===== config.mk =====
export PLATFORM = ihp-sg13g2
export DESIGN_NAME = calc_eval_ctrl
export DESIGN_NICKNAME = d
export VERILOG_FILES = /design/src/rtl/calc_eval_ctrl.sv
export SDC_FILE = /design/constraint.sdc
export NUM_CORES = 1
export LEC_CHECK = 0
export BUFFER_PORTS_ARGS = -buffer_cell sg13g2_buf_1
export CORE_MARGIN = 25
export CORE_UTILIZATION = 45
export DETAILED_ROUTE_END_ITERATION = 12
export PLACE_DENSITY = 0.63
export SETUP_SLACK_MARGIN = 0.1
export SLEW_MARGIN = 20
export SYNTH_ARGS = -nofsm -noshare
export SYNTH_HDL_FRONTEND = slang
export SYNTH_SLANG_ARGS = --single-unit

===== constraint.sdc =====
create_clock -name clk -period 39.3 [get_ports clk]
set_clock_uncertainty 0.05 [all_clocks]
set_input_delay 9.825 -clock clk [delete_from_list [all_inputs] [get_ports clk]]
set_output_delay 9.825 -clock clk [all_outputs]
set_load 0.05 [all_outputs]

===== src/rtl/calc_eval_ctrl.sv =====
// Expression-reduction engine: owns an operand stack and an operator stack and reduces
// (a op b) pairs from them, once or until the operator stack runs dry.
module calc_eval_ctrl #(
    parameter int WIDTH      = 16,
    parameter int OPND_DEPTH = 8,
    parameter int OP_DEPTH   = 8,
    localparam int OCW = $clog2(OPND_DEPTH + 1),
    localparam int PCW = $clog2(OP_DEPTH + 1)
) (
    input  logic             clk,
    input  logic             reset,
    input  logic             opnd_push,
    input  logic [WIDTH-1:0] opnd_din,
    input  logic             op_push,
    input  logic [1:0]       op_din,
    input  logic             start,
    input  logic             mode,
    output logic             busy,
    output logic             complete,
    output logic [WIDTH-1:0] result,
    output logic [1:0]       err,
    output logic [OCW-1:0]   opnd_count,
    output logic [PCW-1:0]   op_count
);
    localparam int OAW = (OPND_DEPTH > 1) ? $clog2(OPND_DEPTH) : 1;
    localparam int PAW = (OP_DEPTH > 1) ? $clog2(OP_DEPTH) : 1;

    localparam logic [1:0] OP_ADD = 2'b00, OP_SUB = 2'b01, OP_MUL = 2'b10, OP_DIV = 2'b11;
    localparam logic [1:0] ERR_NONE = 2'b00, ERR_UNDER = 2'b01, ERR_OVER = 2'b10, ERR_DIVZ = 2'b11;

    typedef enum logic [2:0] {IDLE, CHECK, POP_B, POP_A, EXEC, PUSH, DONE} state_t;
    state_t state, stateNext;

    logic [WIDTH-1:0] opndMem [OPND_DEPTH];
    logic [1:0]       opMem   [OP_DEPTH];
    logic [OCW-1:0]   opndCnt;
    logic [PCW-1:0]   opCnt;
    logic [WIDTH-1:0] opA, opB, res;
    logic [1:0]       opr;
    logic             loopMode;
    logic [1:0]       errReg;

    logic [OAW-1:0] opndTop, opndFree;
    logic [PAW-1:0] opTop, opFree;
    logic           opndFull, opFull, loopEnd, underflow, divZero;

    function automatic logic [WIDTH-1:0] aluOp(input logic [WIDTH-1:0] a, b, input logic [1:0] op);
        case (op)
            OP_ADD:  aluOp = a + b;
            OP_SUB:  aluOp = a - b;
            OP_MUL:  aluOp = a * b;
            default: aluOp = (b == '0) ? '0 : a / b;
        endcase
    endfunction

    assign opndTop   = OAW'(opndCnt - OCW'(1));
    assign opndFree  = OAW'(opndCnt);
    assign opTop     = PAW'(opCnt - PCW'(1));
    assign opFree    = PAW'(opCnt);
    assign opndFull  = (opndCnt == OCW'(OPND_DEPTH));
    assign opFull    = (opCnt == PCW'(OP_DEPTH));
    // A drained operator stack with a surviving result is the normal exit of loop mode.
    assign loopEnd   = (opCnt == '0) && loopMode && (opndCnt != '0);
    assign underflow = !loopEnd && ((opCnt == '0) || (opndCnt < OCW'(2)));
    assign divZero   = (opr == OP_DIV) && (opB == '0);

    always_ff @(posedge clk) begin
        if (reset) state <= IDLE;
        else       state <= stateNext;
    end

    always_comb begin
        stateNext = state;
        case (state)
            IDLE:    if (start) stateNext = CHECK;
            CHECK:   stateNext = (loopEnd || underflow) ? DONE : POP_B;
            POP_B:   stateNext = POP_A;
            POP_A:   stateNext = EXEC;
            EXEC:    stateNext = divZero ? DONE : PUSH;
            PUSH:    stateNext = loopMode ? CHECK : DONE;
            DONE:    stateNext = IDLE;
            default: stateNext = IDLE;
        endcase
    end

    always_ff @(posedge clk) begin
        if (reset) begin
            opndCnt  <= '0;
            opCnt    <= '0;
            errReg   <= ERR_NONE;
            loopMode <= 1'b0;
        end else begin
            case (state)
                IDLE: begin
                    if (start) begin
                        loopMode <= mode;
                        errReg   <= ERR_NONE;
                    end
                    // An overflow in the start cycle is reported rather than cleared.
                    if (opnd_push) begin
                        if (opndFull) errReg <= ERR_OVER;
                        else begin
                            opndMem[opndFree] <= opnd_din;
                            opndCnt           <= opndCnt + OCW'(1);
                        end
                    end
                    if (op_push) begin
                        if (opFull) errReg <= ERR_OVER;
                        else begin
                            opMem[opFree] <= op_din;
                            opCnt         <= opCnt + PCW'(1);
                        end
                    end
                end
                CHECK: if (underflow) errReg <= ERR_UNDER;
                POP_B: begin
                    opB     <= opndMem[opndTop];
                    opndCnt <= opndCnt - OCW'(1);
                end
                POP_A: begin
                    opA     <= opndMem[opndTop];
                    opndCnt <= opndCnt - OCW'(1);
                    opr     <= opMem[opTop];
                    opCnt   <= opCnt - PCW'(1);
                end
                EXEC: begin
                    if (divZero) errReg <= ERR_DIVZ;
                    else         res    <= aluOp(opA, opB, opr);
                end
                PUSH: begin
                    opndMem[opndFree] <= res;
                    opndCnt           <= opndCnt + OCW'(1);
                end
                default: ;
            endcase
        end
    end

    assign busy       = (state != IDLE);
    assign complete   = (state == DONE);
    assign result     = (opndCnt == '0) ? '0 : opndMem[opndTop];
    assign err        = errReg;
    assign opnd_count = opndCnt;
    assign op_count   = opCnt;
endmodule


==> out/results.md, run 1 <==
| Item | Value | Unit |
|:---|:---|:---|
| Crit path kind | reg -> reg | - |
| Clock slew at reported path FFs | 0.03 | ns |
| Launch instance of the worst register-to-register path | opB[12] | - |
| Global-route layer with the greatest usage | Metal2 | - |
| Worst Hold Path Cells | 2 | - |
| Most common library cell in the layout ignoring fill and taps | sg13g2_nand2_1 | - |
| Result of the run | complete, no violations | - |
| Number of search-and-repair iterations in the first detailed-routing pass | 5 | - |
| CP max-delay cell | sg13g2_nor4_1 | - |
| Worst min-delay path startpoint | opndMem[4][13] | - |
| Post-Layout Inst Area | 49700 | um2 |
| Final number of hold-violating endpoints | 0 | - |
| Worst flop-to-flop path endpoint | res[0] | - |
| Synth Register Bits | 208 | - |
| Gp weighted congestion | 0.512 | - |
| Data arrival at the endpoint of the critical path | 18.11 | ns |
| Via count | 27.9k | - |
| Antenna diodes | 0 | - |
| Maximum number of pins on one net before global-route repair | 9 | - |
| Number of setup buffers added after CTS | 0 | - |
| Area enclosed by the die boundary | 145000 | um2 |
| # Max-Cap Violations | 0 | - |
| Fmax | 0.0555 | GHz |
| Final cycle utilization of the critical path | 0.459 | - |
| Number of antenna violations at the first check in global routing | 0 | - |
| Share of layout cells above drive strength 1 | 0.0259 | - |
| Setup repair after global routing missed its margin | no | - |
| Clock sink count | 208 | - |
| Critical path endpoint category | flip-flop | - |
| Number of remaining DRC errors | 0 | - |
| Sort of element at the start of the critical path | flip-flop | - |
| Commonest non-fill, non-tap cells in the layout | 519 x sg13g2_nand2_1, 419 x sg13g2_nor2_1, 373 x sg13g2_o21ai_1 | - |
| Metal4 usage | 0.00360 | - |
| Overall routing resource usage | 0.106 | - |
| Most frequent CP cell | sg13g2_buf_1 | - |
| Post-cts resize count | 0 | - |
| Wire length of the first global-routing pass | 182 | mm |
| Worst hold-check path type | reg -> reg | - |
| Die Y | 381 | um |
| Mean number of vias per cell | 6.82 | - |
| Number of max-fanout violations in the final report | 0 | - |
| CTS HTree Levels | 2 | - |
| Tapcell Cnt | 0 | - |
| Wire length after detailed routing | 121 | mm |
| Number of global-route vias before repair | 26.2k | - |
| Worst slew margin relative to its limit | 0.683 | - |
| Count of boundary I/O pins | 52 | - |
| Count of hold buffers inserted by post-cts repair | 0 | - |
| Worst slew pin tran | 0.794 | ns |
| Synthesized netlist cell count | 3999 | - |
| CTS tree | built | - |
| PortBufs | 51 | - |
| Relative area change from synthesis to final layout | 1.11 | % |
| DRT antenna net count | 0 | - |
| Maximum number of buffers from clock root to sink | 3 | - |
| Mean instance size in the synthesized netlist | 12.3 | um2 |
| Core region area | 108000 | um2 |
| Number of cell rows | 87 | - |
| Number of filler cells placed in the layout | 6934 | - |
| Flop-to-flop setup slack | 21.27 | ns |
| Count of routing violations after the opening detailed-route iteration | 1958 | - |
| Sum of overflow across all layers after global routing | 0 | - |
| Tmin final | 18.03 | ns |
| Clock latency on the worst-skew pair | 0.25 | ns |
| Sequential element share of the synthesized area | 0.207 | - |
| Worst-case hold path end point | opndMem[4][13] | - |
| Delay of the slowest cell on the worst path | 0.51 | ns |
| Wire length per cell | 29.7 | um |
| Max-slew violation count | 0 | - |
| Post-DP HPWL | 100 | mm |
| Die width | 381 | um |
| Critical path required time | 39.38 | ns |
| Most used flip-flop cell after synthesis | sg13g2_dfrbpq_1 | - |
| TNS Setup | 0 | ns |
| Layout Nets | 4120 | - |
| Cell variety after synth | 42 | - |
| Number of clock buffers inserted by TritonCTS | 31 | - |
| Worst reg2reg path depth | 89 | - |
| Netlist Area Pre-Place | 49200 | um2 |
| Area of placed instances | 48200 | um2 |
| Yosys warns | 1 | - |
| GR Metal2 Demand/Resource | 0.261 | - |
| Final setup violating endpoints | 0 | - |
| Clock root buffer | sg13g2_buf_16 | - |
| Max Fanout on Critical Path | 8 | - |
| Effective utilization at floorplan | 0.454 | - |
| Global routing Metal3 resource utilization | 0.168 | - |
[metrics by stage]
stage | utilization | cells | setup WS, ns | hold WS, ns
final | 0.459 | 4096 | 21.27 | 0.230
after global routing | 0.459 | 4096 | 19.97 | 0.242
after CTS | 0.459 | 4096 | 21.68 | 0.232
after detailed placement | 0.445 | 4063 | 21.79 | 0.225
after global placement | 0.445 | 4063 | 22.33 | 0.221
after floorplan | - | 4206 | 26.11 | 0.212
[worst max-delay path: cells and delay by family, from the launching register on]
kind / cells / cell delay [ns]
buffers and inverters: 12 / 2.31
xor gates and xnor gates: 4 / 0.67
and+or+nand+nor: 35 / 6.78
DFF: 1 / 0.23
AOI/OAI and AO/OA: 34 / 6.99
muxes: 4 / 0.82
[final cells by class]
cell class | count | area, um2 | share of cell area
Tie cell | 208 | 1510 | 0.0303
Timing Repair Buffer | 356 | 2580 | 0.0519
Sequential cell | 208 | 10200 | 0.205
Inverter | 92 | 503 | 0.0101
Multi-Input combinational cell | 3199 | 33500 | 0.673
Clock buffer | 33 | 1500 | 0.0301
[worst max path at each step]
stage | start | to | slack [ns] | cells past startpoint
finish | opB[12] | res[0] | 21.27 | 89
global route | opB[12] | res[0] | 19.97 | 88
global placement | opB[10] | res[0] | 22.33 | 88
floorplan | opB[12] | res[0] | 26.11 | 113
CTS | opB[12] | res[0] | 21.68 | 88
detailed placement | opB[12] | res[0] | 21.79 | 88
[flip-flops by register name, summed over array words and instances, names as in the netlist]
name	count
res	16
opnd_count	4
state	3
op_count	4
loopMode	1
opr	2
opMem	16
opA	16
opndMem	128
err	2
opB	16
[kinds of logic (layout without fill, tap and decap cells)]
| logic type | Yosys count | count (layout) | synth area share |
|---|---|---|---|
| AOI/OAI and AO/OA | 947 | 947 | 0.195 |
| xor gates and xnor gates | 410 | 410 | 0.121 |
| buffers and inverters | 591 | 481 | 0.113 |
| DFF | 208 | 208 | 0.207 |
| muxes | 111 | 111 | 0.0556 |
| other | 1 | 208 | 0.000148 |
| and+or+nand+nor | 1731 | 1731 | 0.309 |
[cell usage after synthesis, drive strengths merged, types with 28 or more instances]
cell type  count  area [um2]
nand2        523        3810
buf          499        5040
nor2         425        3110
o21ai        373        3380
a21oi        338        3150
xnor2        323        4690
dfrbpq       208       10200
nor3         115        1140
nand3        114        1030
inv           92         503
a21o          87        1100
a221oi        87        1260
xor2          87        1260
and2          81         735
mux2          75        1360
nand4         74         806
or2           70         637
nand2b        68         617
a22oi         62         673
nor2b         61         553
nor4          45         697
or3           41         523
and3          38         483
mux4          36        1370
or4           28         406
[layer usage]
layer	part of all wire	wire length, um
Metal5	0.00092	112
Metal2	0.50	60100
Metal3	0.44	53000
Metal4	0.067	8190
Power of run 1 is left out: the tool's default activity adds up to more than one toggle a clock period on the data nets, which glitch-free logic cannot reach.
==> inputs of run 2 (changes only) <==
- PLACE_DENSITY: 0.63 -> 0.66
- clock period: 39.3 -> 15.7 ns (I/O delays scaled with it)
==> out/results.md, run 2 (synthesis gave the netlist of run 1 again) <==
| Item | Value | Unit |
|:---|:---|:---|
| # Max-Cap Violations | 0 | - |
| Mean number of vias per cell | 6.69 | - |
| Number of antenna violations at the first check in global routing | 0 | - |
| Result of the run | complete, no violations | - |
| Clock slew at reported path FFs | 0.03 | ns |
| Relative area change from synthesis to final layout | 4.15 | % |
| Max-slew violation count | 0 | - |
| Overall routing resource usage | 0.103 | - |
| Number of clock buffers inserted by TritonCTS | 31 | - |
| Clock sink count | 208 | - |
| Delay of the slowest cell on the worst path | 0.28 | ns |
| Critical path required time | 15.77 | ns |
| Clock root buffer | sg13g2_buf_16 | - |
| Number of max-fanout violations in the final report | 0 | - |
| Flop-to-flop setup slack | 0.82 | ns |
| Worst slew margin relative to its limit | 0.746 | - |
| Wire length per cell | 28.2 | um |
| Final number of hold-violating endpoints | 0 | - |
| Data arrival at the endpoint of the critical path | 14.95 | ns |
| Clock latency on the worst-skew pair | 0.25 | ns |
| Worst setup path startpoint | opB[8] | - |
| Worst flop-to-flop path endpoint | res[0] | - |
| Flip-flop count of the largest register after layout | 128 | - |
| Area of placed instances | 48600 | um2 |
| Antenna diodes | 0 | - |
| Die Y | 381 | um |
| Share of layout cells above drive strength 1 | 0.0401 | - |
| Number of cell rows | 87 | - |
| Via count | 28.6k | - |
| Area enclosed by the die boundary | 145000 | um2 |
| Max Fanout on Critical Path | 8 | - |
| CTS tree | built | - |
| Worst reg2reg path depth | 95 | - |
| Post-DP HPWL | 98.1 | mm |
| Final cycle utilization of the critical path | 0.948 | - |
| PortBufs | 51 | - |
| Number of filler cells placed in the layout | 6837 | - |
| Core region area | 108000 | um2 |
| Most common library cell in the layout ignoring fill and taps | sg13g2_nand2_1 | - |
| Worst slew pin tran | 0.637 | ns |
| Number of search-and-repair iterations in the first detailed-routing pass | 7 | - |
| Tmin final | 14.88 | ns |
| Count of boundary I/O pins | 52 | - |
| Launch instance of the worst register-to-register path | opB[8] | - |
| Die width | 381 | um |
| Worst hold-check path type | reg -> reg | - |
| Fmax | 0.0672 | GHz |
| Crit path kind | reg -> reg | - |
| Capturing instance or port of the critical path | res[0] | - |
| Wire length after detailed routing | 121 | mm |
| Post-Layout Inst Area | 51200 | um2 |
| Maximum number of pins on one net before global-route repair | 9 | - |
| Number of remaining DRC errors | 0 | - |
| Critical path endpoint category | flip-flop | - |
| Commonest non-fill, non-tap cells in the layout | 519 x sg13g2_nand2_1, 486 x sg13g2_buf_1, 417 x sg13g2_nor2_1 | - |
| CTS HTree Levels | 2 | - |
| Count of hold buffers inserted by post-cts repair | 0 | - |
| Gp weighted congestion | 0.528 | - |
| Count of routing violations after the opening detailed-route iteration | 2076 | - |
| Number of global-route vias before repair | 26.4k | - |
| Most frequent CP cell | sg13g2_buf_2 | - |
| Sum of overflow across all layers after global routing | 0 | - |
| DRT antenna net count | 0 | - |
| Maximum number of buffers from clock root to sink | 3 | - |
| Sort of element at the start of the critical path | flip-flop | - |
| Final setup violating endpoints | 0 | - |
| Register containing the most flip-flops in the final layout | opndMem | - |
| Tapcell Cnt | 0 | - |
| CP max-delay cell | sg13g2_or4_1 | - |
| Wire length of the first global-routing pass | 179 | mm |
| Layout Nets | 4292 | - |
| Effective utilization at floorplan | 0.454 | - |
-- run 2: cell types whose count changed in the layout (fill, tap and decap cells not counted), moves of 4 or more --
cell            delta
sg13g2_a21oi_1     -6
sg13g2_a21o_2      +4
sg13g2_buf_1     +130
sg13g2_buf_2      +35
sg13g2_a21oi_2     +6
sg13g2_a21o_1      -4
sg13g2_nor4_1      -4
sg13g2_buf_4       +5
sg13g2_nor4_2      +4
-- run 2: repair_timing --
action                                  4_1_cts  5_1_grt
endpoints found under the setup margin        1        2
setup buffers                                 7      121
pin swaps                                     2       71
resized for setup                             1       35
-- run 2: through the flow --
stage	cells	setup WS (ns)	util	hold WS, ns	setup TNS (ns)
2_1_floorplan	4206	2.51	-	0.212	0
3_3_place_gp	4107	0.306	0.448	0.221	0
3_5_place_dp	4107	-0.133	0.448	0.226	-0.133
4_1_cts	4147	0.119	0.462	0.233	0
5_1_grt	4268	-0.146	0.473	0.242	-0.146
6_report	4268	0.819	0.473	0.230	0
-- run 2: routing by layer --
layer	wire length (um)	global-route usage	vias to the layer above
Metal1	-	-	14100
Metal2	59700	0.252	13300
Metal3	52500	0.164	1177
Metal4	8100	0.00389	33
Metal5	325	0.000402	-
-- run 2: worst max-delay path: cells and delay by family, from the launching register on --
family | cells | cell delay (ns)
flip-flops | 1 | 0.18
buffers and inverters | 19 | 2.59
AO/OA/AOI/OAI | 28 | 3.94
multiplexers | 6 | 1.15
AND/OR/NAND/NOR | 36 | 5.88
XOR/XNOR | 6 | 0.98
-- run 2: layout make-up --
| type | count | area (um2) | share of cell area |
|---|---|---|---|
| Clock buffer | 33 | 1500 | 0.0292 |
| Inverter | 92 | 503 | 0.00981 |
| Multi-Input combinational cell | 3199 | 33600 | 0.655 |
| Sequential cell | 208 | 10200 | 0.199 |
| Tie cell | 208 | 1510 | 0.0295 |
| Timing Repair Buffer | 528 | 3960 | 0.0774 |
-- run 2: worst min-delay path by stage --
| stage | from | end | cells past startpoint |
|---|---|---|---|
| 6_report | opndMem[3][10] | opndMem[3][10] | 2 |
| 5_1_grt | opndMem[1][11] | opndMem[1][11] | 2 |
| 4_1_cts | opndMem[3][10] | opndMem[3][10] | 2 |
| 3_5_place_dp | opndMem[3][10] | opndMem[3][10] | 2 |
| 3_3_place_gp | opndMem[0][7] | opndMem[0][7] | 2 |
| 2_1_floorplan | opndMem[0][0] | opndMem[0][0] | 2 |
Power of run 2 is left out for the same reason.
==> inputs of run 3 (changes only) <==
- CAP_MARGIN: default -> 20
- PLACE_DENSITY: 0.66 -> default
- RECOVER_POWER: default -> 50
==> out/results.md, run 3 (synthesis gave the netlist of run 1 again) <==
| Item | Value | Unit |
|:---|:---|:---|
| Result of the run | complete, no violations | - |
| Most common library cell in the layout ignoring fill and taps | sg13g2_nand2_1 | - |
| Worst slew margin relative to its limit | 0.740 | - |
| Worst slew pin tran | 0.652 | ns |
| # Max-Cap Violations | 0 | - |
| Final cycle utilization of the critical path | 0.947 | - |
| Number of cell rows | 87 | - |
| Clock root buffer | sg13g2_buf_16 | - |
| Max Fanout on Critical Path | 8 | - |
| Clock sink count | 208 | - |
| Sort of element at the start of the critical path | flip-flop | - |
| DRT antenna net count | 0 | - |
| Mean number of vias per cell | 6.69 | - |
| Wire length of the first global-routing pass | 180 | mm |
| Metal2 routed wirelength after detailed routing | 59.5 | mm |
| Via count | 28.4k | - |
| GR Metal2 Demand/Resource | 0.252 | - |
| CTS tree | built | - |
| Worst hold-check path type | reg -> reg | - |
| Effective utilization at floorplan | 0.454 | - |
| Flip-flop count of the largest register after layout | 128 | - |
| Clock latency on the worst-skew pair | 0.25 | ns |
| Maximum number of buffers from clock root to sink | 3 | - |
| Number of max-fanout violations in the final report | 0 | - |
| Number of filler cells placed in the layout | 6748 | - |
| Core region area | 108000 | um2 |
| Clock slew at reported path FFs | 0.03 | ns |
| Most frequent CP cell | sg13g2_o21ai_1 | - |
| Register containing the most flip-flops in the final layout | opndMem | - |
| Count of routing violations after the opening detailed-route iteration | 1901 | - |
| Crit path kind | reg -> reg | - |
| Number of clock buffers inserted by TritonCTS | 31 | - |
| Total Metal3 wirelength after detailed routing | 53.5 | mm |
| Number of antenna violations at the first check in global routing | 0 | - |
| Count of boundary I/O pins | 52 | - |
| Final setup violating endpoints | 0 | - |
| Area of placed instances | 48500 | um2 |
| Post-DP HPWL | 97.5 | mm |
| Metal4 usage | 0.00295 | - |
| Sum of overflow across all layers after global routing | 0 | - |
| Delay of the slowest cell on the worst path | 0.34 | ns |
| Count of hold buffers inserted by post-cts repair | 0 | - |
| Number of search-and-repair iterations in the first detailed-routing pass | 5 | - |
| Max-slew violation count | 0 | - |
| CP max-delay cell | sg13g2_a221oi_1 | - |
| Gp weighted congestion | 0.518 | - |
| Post-Layout Inst Area | 51100 | um2 |
| Global-route layer with the greatest usage | Metal2 | - |
| Die width | 381 | um |
| CTS HTree Levels | 2 | - |
| Commonest non-fill, non-tap cells in the layout | 516 x sg13g2_nand2_1, 471 x sg13g2_buf_1, 418 x sg13g2_nor2_1 | - |
| Global routing Metal3 resource utilization | 0.168 | - |
| Multi-input gate area in the final layout | 33600 | um2 |
| Maximum number of pins on one net before global-route repair | 9 | - |
| Wire length per cell | 28.4 | um |
| Fmax | 0.0672 | GHz |
| Wire length after detailed routing | 121 | mm |
| Critical path endpoint category | flip-flop | - |
| PortBufs | 51 | - |
| Critical path required time | 15.77 | ns |
| Number of global-route vias before repair | 26.6k | - |
| Overall routing resource usage | 0.104 | - |
| Routed length on Metal4 | 7.49 | mm |
| Tapcell Cnt | 0 | - |
| Register Area | 10200 | um2 |
| Final number of hold-violating endpoints | 0 | - |
| Data arrival at the endpoint of the critical path | 14.94 | ns |
| Number of remaining DRC errors | 0 | - |
| Antenna diodes | 0 | - |
| Tmin final | 14.87 | ns |
| Relative area change from synthesis to final layout | 3.88 | % |
| Area enclosed by the die boundary | 145000 | um2 |
| Share of layout cells above drive strength 1 | 0.0407 | - |
| Layout Nets | 4275 | - |
| Die Y | 381 | um |
-- run 3: cell type report --
type	count	share of cell area
Tie cell	208	0.0295
Multi-Input combinational cell	3199	0.657
Inverter	92	0.00983
Clock buffer	33	0.0293
Sequential cell	208	0.199
Timing Repair Buffer	511	0.0747
-- run 3: path summary, 6_finish.rpt --
path	startpoint	end	slack, ns	cells past startpoint
worst max-delay path	opB[13]	res[0]	0.83	97
worst min-delay path	opndMem[1][11]	opndMem[1][11]	0.23	2
worst max register to register	opB[13]	res[0]	0.83	97
worst min register to register	opndMem[1][11]	opndMem[1][11]	0.23	2
-- run 3: what timing repair did --
action	4_1_cts	5_1_grt
resized for setup	1	42
setup buffers	12	110
endpoints found under the setup margin	1	2
pin swaps	7	72
-- run 3: stage by stage --
stage | hold slack (ns) | worst slack [ns] | cells | util | setup TNS, ns
finish | 0.230 | 0.826 | 4251 | 0.471 | 0
global route | 0.245 | -0.0829 | 4251 | 0.471 | -0.0829
CTS | 0.234 | 0.212 | 4141 | 0.462 | 0
detailed placement | 0.226 | -0.428 | 4096 | 0.447 | -0.428
global placement | 0.221 | 0.127 | 4096 | 0.447 | 0
floorplan | 0.212 | 2.51 | 4206 | - | 0
-- run 3: critical path, delay by kind of cell, from the launching register on --
family / cells / cell delay, ns
compound gates: 42 / 6.40
simple gates: 28 / 4.12
buf+inv: 20 / 2.80
xor+xnor: 4 / 0.55
mux: 3 / 0.54
flops: 1 / 0.21
-- run 3: metal layers --
| metal | up-vias | share of wire |
|---|---|---|
| Metal3 | 1067 | 0.44 |
| Metal4 | 19 | 0.062 |
| Metal2 | 13300 | 0.49 |
| Metal1 | 14100 | - |
| Metal5 | - | 0.0010 |
Power of run 3 is left out for the same reason.
